### src/rtl/parking_exit_gate.sv
// parking_exit_gate
// Exit-side gate controller and owner of the lot occupancy counter.
// A car at the exit waits WAIT_CYCLES cycles. Its 2-field exit code is then checked.
// A correct code opens the gate. Occupancy drops by one when the car clears the gate.
// Entrance admissions arrive as car_entered pulses.
// Optional feature macro: EXIT_GATE_TIMEOUT_EN
//   When the macro is defined, the gate closes after GATE_TIMEOUT cycles if no car passes.
//   Occupancy is not changed when the gate closes this way.
module parking_exit_gate #(
  parameter int         CAPACITY     = 8,
  parameter int         OCC_W        = 4,
  parameter logic [1:0] CODE_1       = 2'b10,
  parameter logic [1:0] CODE_2       = 2'b01,
  parameter int         WAIT_CYCLES  = 4,
  parameter int         GATE_TIMEOUT = 16
) (
  input  logic             clk,
  input  logic             reset,
  input  logic             sensor_exit_approach,
  input  logic             sensor_exit_clear,
  input  logic [1:0]       exit_code_1,
  input  logic [1:0]       exit_code_2,
  input  logic             car_entered,
  output logic             gate_open,
  output logic             GREEN_LED,
  output logic             RED_LED,
  output logic [OCC_W-1:0] occupancy,
  output logic             lot_full,
  output logic             lot_empty
);

  typedef enum logic [1:0] {
    IDLE       = 2'd0,
    WAIT_CODE  = 2'd1,
    WRONG_CODE = 2'd2,
    GATE_OPEN  = 2'd3
  } state_t;

  localparam int               WC_W      = (WAIT_CYCLES > 1) ? $clog2(WAIT_CYCLES) : 1;
  localparam logic [WC_W-1:0]  WAIT_LAST = WC_W'(WAIT_CYCLES - 1);
  localparam logic [WC_W-1:0]  WC_ONE    = WC_W'(1);
  localparam logic [OCC_W-1:0] OCC_MAX   = OCC_W'(CAPACITY);
  localparam logic [OCC_W-1:0] OCC_ONE   = OCC_W'(1);

  // Refuse to elaborate with a counter too narrow for CAPACITY or with zero-length waits.
  if ((WAIT_CYCLES < 1) || (GATE_TIMEOUT < 1) || ((1 << OCC_W) <= CAPACITY)) begin : g_param_check
    $error("parking_exit_gate: illegal parameter combination");
  end

  state_t            state_r;
  state_t            next_state_s;
  logic [WC_W-1:0]   wait_cnt_r;
  logic [OCC_W-1:0]  occ_r;
  logic              green_r;
  logic              red_r;
  logic              match_s;
  logic              lot_full_s;
  logic              lot_empty_s;
  logic              inc_s;
  logic              dec_s;
  logic              timeout_s;

  assign match_s     = (exit_code_1 == CODE_1) && (exit_code_2 == CODE_2);
  assign lot_full_s  = (occ_r == OCC_MAX);
  assign lot_empty_s = (occ_r == {OCC_W{1'b0}});

  // A full lot drops the entry pulse. An empty lot cannot lose a car.
  assign inc_s = car_entered && !lot_full_s;
  assign dec_s = (state_r == GATE_OPEN) && sensor_exit_clear && !lot_empty_s;

`ifdef EXIT_GATE_TIMEOUT_EN
  localparam int              TO_W    = $clog2(GATE_TIMEOUT) + 1;
  localparam logic [TO_W-1:0] TO_LAST = TO_W'(GATE_TIMEOUT - 1);
  localparam logic [TO_W-1:0] TO_ONE  = TO_W'(1);

  logic [TO_W-1:0] to_cnt_r;

  // Count the cycles spent in GATE_OPEN. The counter sits at zero in every other state, so it starts fresh on entry.
  always_ff @(posedge clk) begin
    if (reset) begin
      to_cnt_r <= {TO_W{1'b0}};
    end else if (state_r != GATE_OPEN) begin
      to_cnt_r <= {TO_W{1'b0}};
    end else begin
      to_cnt_r <= to_cnt_r + TO_ONE;
    end
  end

  assign timeout_s = (state_r == GATE_OPEN) && (to_cnt_r == TO_LAST);
`else
  assign timeout_s = 1'b0;
`endif

  // State register.
  always_ff @(posedge clk) begin
    if (reset) begin
      state_r <= IDLE;
    end else begin
      state_r <= next_state_s;
    end
  end

  // Next-state logic. A car clearing the gate takes priority over the timeout.
  always_comb begin
    next_state_s = state_r;
    case (state_r)
      IDLE: begin
        if (sensor_exit_approach && !lot_empty_s) begin
          next_state_s = WAIT_CODE;
        end else begin
          next_state_s = IDLE;
        end
      end
      WAIT_CODE: begin
        if (wait_cnt_r == WAIT_LAST) begin
          if (match_s) begin
            next_state_s = GATE_OPEN;
          end else begin
            next_state_s = WRONG_CODE;
          end
        end else begin
          next_state_s = WAIT_CODE;
        end
      end
      WRONG_CODE: begin
        if (match_s) begin
          next_state_s = GATE_OPEN;
        end else if (!sensor_exit_approach) begin
          next_state_s = IDLE;
        end else begin
          next_state_s = WRONG_CODE;
        end
      end
      GATE_OPEN: begin
        if (sensor_exit_clear) begin
          next_state_s = IDLE;
        end else if (timeout_s) begin
          next_state_s = IDLE;
        end else begin
          next_state_s = GATE_OPEN;
        end
      end
      default: begin
        next_state_s = IDLE;
      end
    endcase
  end

  // Code-wait counter. It is held at zero in IDLE, so every WAIT_CODE visit starts from zero.
  always_ff @(posedge clk) begin
    if (reset) begin
      wait_cnt_r <= {WC_W{1'b0}};
    end else if (state_r == IDLE) begin
      wait_cnt_r <= {WC_W{1'b0}};
    end else if (state_r == WAIT_CODE) begin
      wait_cnt_r <= wait_cnt_r + WC_ONE;
    end else begin
      wait_cnt_r <= wait_cnt_r;
    end
  end

  // Saturating occupancy counter. An entry and an exit on the same edge cancel out.
  always_ff @(posedge clk) begin
    if (reset) begin
      occ_r <= {OCC_W{1'b0}};
    end else if (inc_s && !dec_s) begin
      occ_r <= occ_r + OCC_ONE;
    end else if (dec_s && !inc_s) begin
      occ_r <= occ_r - OCC_ONE;
    end else begin
      occ_r <= occ_r;
    end
  end

  // Status LEDs are registered from the current state, so they lag it by one cycle. Red blinks in WRONG_CODE.
  always_ff @(posedge clk) begin
    if (reset) begin
      green_r <= 1'b0;
      red_r   <= 1'b0;
    end else begin
      case (state_r)
        IDLE: begin
          green_r <= 1'b0;
          red_r   <= 1'b0;
        end
        WAIT_CODE: begin
          green_r <= 1'b0;
          red_r   <= 1'b1;
        end
        WRONG_CODE: begin
          green_r <= 1'b0;
          red_r   <= ~red_r;
        end
        GATE_OPEN: begin
          green_r <= 1'b1;
          red_r   <= 1'b0;
        end
        default: begin
          green_r <= 1'b0;
          red_r   <= 1'b0;
        end
      endcase
    end
  end

  assign gate_open = (state_r == GATE_OPEN);
  assign GREEN_LED = green_r;
  assign RED_LED   = red_r;
  assign occupancy = occ_r;
  assign lot_full  = lot_full_s;
  assign lot_empty = lot_empty_s;

endmodule

### config.mk
export PLATFORM = ihp-sg13g2
export DESIGN_NAME = parking_exit_gate
export DESIGN_NICKNAME = d
export VERILOG_FILES = /design/src/rtl/parking_exit_gate.sv
export SDC_FILE = /design/constraint.sdc
export NUM_CORES = 1
export LEC_CHECK = 0
export ABC_AREA = 1
export ABC_CLOCK_PERIOD_IN_PS = 1000
export BUFFER_PORTS_ARGS = -buffer_cell sg13g2_buf_2
export CORE_AREA = 25 25 88 91
export CTS_CLUSTER_SIZE = 6
export DETAILED_ROUTE_END_ITERATION = 10
export DIE_AREA = 0 0 113 116
export PLACE_DENSITY_LB_ADDON = 0.08
export SYNTH_ARGS = -nofsm -noshare
export SYNTH_HDL_FRONTEND = slang
export SYNTH_SLANG_ARGS = --single-unit
### constraint.sdc
create_clock -name clk -period 1 [get_ports clk]
set_input_delay 0.1 -clock clk [delete_from_list [all_inputs] [get_ports clk]]
set_output_delay 0.1 -clock clk [all_outputs]
set_load 0.1 [all_outputs]
==> flow_summary.yaml <==
status:
  status: "complete, no violations"
final_layout:
  layout_commonest_cell: "buf_2"
  drive_above_1_share_pct: 35.71
  ff_latch_area_um2: 500.8
  multi_input_area_um2: 573.4
  syn2layout_area_growth_pct: 37.71
  layout_common_cells: "buf_2, buf_1, nor2_1, tiehi, inv_1"
  n_fill_cell: 283
  fin_nets: 137
  num_antenna_cells: 0
timing:
  slew_viol_final: 0
  fmax_mhz: 1013
  timing.final.setup_violations: 0
  drv_fanout: 0
  period_share_pct: 98.75
  rsz0062_at_grt: "true"
  worstMarginPinSlew_ns: 0.2208
  finalCriticalPeriod_ns: 0.9875
  fin_worst_skew_ns: 0.0006009
  slew_headroom_pct: 91.20
  tns_ns: 0
  hold_violations: 0
grt:
  antenna_found_initial: 0
  top_usage_layer: "Metal2"
  grt_pass1_vias: 568
  grtUsagemetal4_pct: 0
  grt_start_max_net_pins: 7
  track_usage_pct: 2.568
  grt_pass1_wl_mm: 3.650
  gr-usage-metal3_pct: 3.779
  grt_overflow: 0
  use_metal2_pct: 6.786
critical_path:
  worst_ep_required_time_ns: 1.04
  cp_max_fo: 5
  crit_buf_inv: 2
  path_cells: "inv_4 > nor2_2 > a21oi_2 > or2_2 > buf_1 > nand2_2 > o21ai_1 > a21oi_1"
  critPathKind: "flop to flop"
  worst-endpoint-arrival_ns: 1.03
  cpPeakStageDelay_ns: 0.23
  crit_family: "simple AND/OR/NAND/NOR gates"
  cp-end-kind: "flop"
  cp_slowest_cell: "dfrbpq_2"
  cp-start-kind: "flop"
floorplanning:
  dieWidth_um: 113
  nWellTaps: 0
  die_y_um: 116
  start_util_pct: 27.60
  ios: 18
  rows: 17
  dieArea_um2: 13110
  core_area_um2: 4010
yosys:
  synthCells: 82
  yosysTopAreaCellShare_pct: 44.26
  synth-simple-area-share_pct: 33.28
  ys_top_cells_by_area: "dfrbpq_1, nor2_1, a21oi_1"
  ys_ff_latch: 10
  muxShareOfSynthArea_pct: 0
  synth_compound_area_share_pct: 12.46
  synth_warnings: 1
  syn_avg_cell_area_um2: 13.50
  ys_seq_area_share_pct: 44.26
  synth_area_leader_cell: "dfrbpq_1"
  synthesis.area_um2: 1107
  synth_xor_area_share_pct: 3.934
  synth_comb_area_leader: "simple AND/OR/NAND/NOR gates"
  synth.distinct_cells: 18
place:
  io_buffers: 17
  gp_congestion: 0.4946
  hpwlAfterDp_mm: 1.983
drt:
  drc: 0
  drt-total-wl_mm: 2.390
  wl_per_cell_um: 18.97
  drt-pass1-iter-count: 3
  via_count: 587
  drt-initial-drc-count: 10
  avgViaCountPerCell: 4.659
  ant_nets: 0
cts:
  cts_tree: "built"
  clock_latency_ns: 0.16
  cts_made_buffers: 3
  clk_pin_slew_ns: 0.06
  root_buffer: "buf_2"
  h-tree-depth: 1
  ctsHoldBuffers: 0
  cts_sinks: 10
  clockBufferDepth: 2
power_and_ir_drop:
  pwr_density_cell_nw_per_um2: 618.9
  p_leak_uw: 0.1579
  ir_drop_v: 0.002271
  p_total_uw: 943.3
job:
  cap_viol_max_count: 0
min_path:
  hold_class: "input pin to flop"
[report_power, final]
| part | total, uW | switching, uW | internal [uW] |
|---|---|---|---|
| registers | 576 | 8.64 | 568 |
| logic | 225 | 152 | 72.2 |
| clock network | 142 | 82.5 | 59.7 |
[cells by family (layout without fill, tap and decap cells)]
group | Yosys count | in the layout
xor gates and xnor gates | 3 | 3
DFF | 10 | 10
buffers and inverters | 11 | 46
other | 1 | 10
AOI/OAI and AO/OA | 14 | 14
and+or+nand+nor | 43 | 43
[cell usage after synthesis (all sizes together)]
library cell and number:
nand2 16, nor2 15, a21oi 11, inv 11
dfrbpq 10, nor2b 3, nor3 3, o21ai 3
xnor2 3, nand3 2, nand4 2, and2 1
or2 1, tiehi 1
[flip-flops by register name, summed over array words and instances (netlist names)]
name	flops
state_r	2
RED_LED	1
wait_cnt_r	2
occupancy	4
GREEN_LED	1
[worst paths after layout]
path	end	slack, ns	cells past startpoint	from
max reg2reg	occupancy[2]	0.01	8	occupancy[3]
max	occupancy[2]	0.01	8	occupancy[3]
min reg2reg	RED_LED	0.28	1	RED_LED
min	occupancy[1]	0.09	2	reset
[metrics by stage]
| step | cell area [um2] | util (%) | std cells | hold slack, ns | setup WS (ns) |
|---|---|---|---|---|---|
| 4_1_cts | 1421 | 35.43 | 118 | 0.08260 | 0.0004196 |
| 5_1_grt | 1524 | 38.01 | 126 | 0.07639 | -0.08860 |
| 3_5_place_dp | 1393 | 34.75 | 115 | 0.2652 | 0.02896 |
| 6_report | 1524 | 38.01 | 126 | 0.09269 | 0.01248 |
| 2_1_floorplan | 1188 | - | 91 | 0.1527 | -0.1042 |
| 3_3_place_gp | 1393 | 34.75 | 115 | 0.2652 | 0.03348 |
[routing by layer]
metal | vias up | wire length, um
Metal1 | 348 | -
Metal2 | 239 | 1430
Metal3 | 0 | 959
Metal4 | 0 | 0
Metal5 | - | 0
[worst reg2reg max path: cells and delay by family (launching register included)]
kind	cells	stage delay, ns
flops	1	0.23
compound gates	3	0.24
simple gates	3	0.29
buf+inv	2	0.11
[layout make-up]
cell class                      instances  share of cell area, %
Multi-Input combinational cell         60                  37.62
Sequential cell                        10                  32.86
Timing Repair Buffer                   32                  18.69
Tie cell                               10                  4.762
Inverter                               11                  4.286
Clock buffer                            3                  1.786
[repair_timing]
| item | CTS | global route |
|---|---|---|
| setup endpoints to repair | 0 | 6 |
| setup buffers | 0 | 8 |
| gates resized for setup | 0 | 11 |
(Power assumes the default switching activity.)
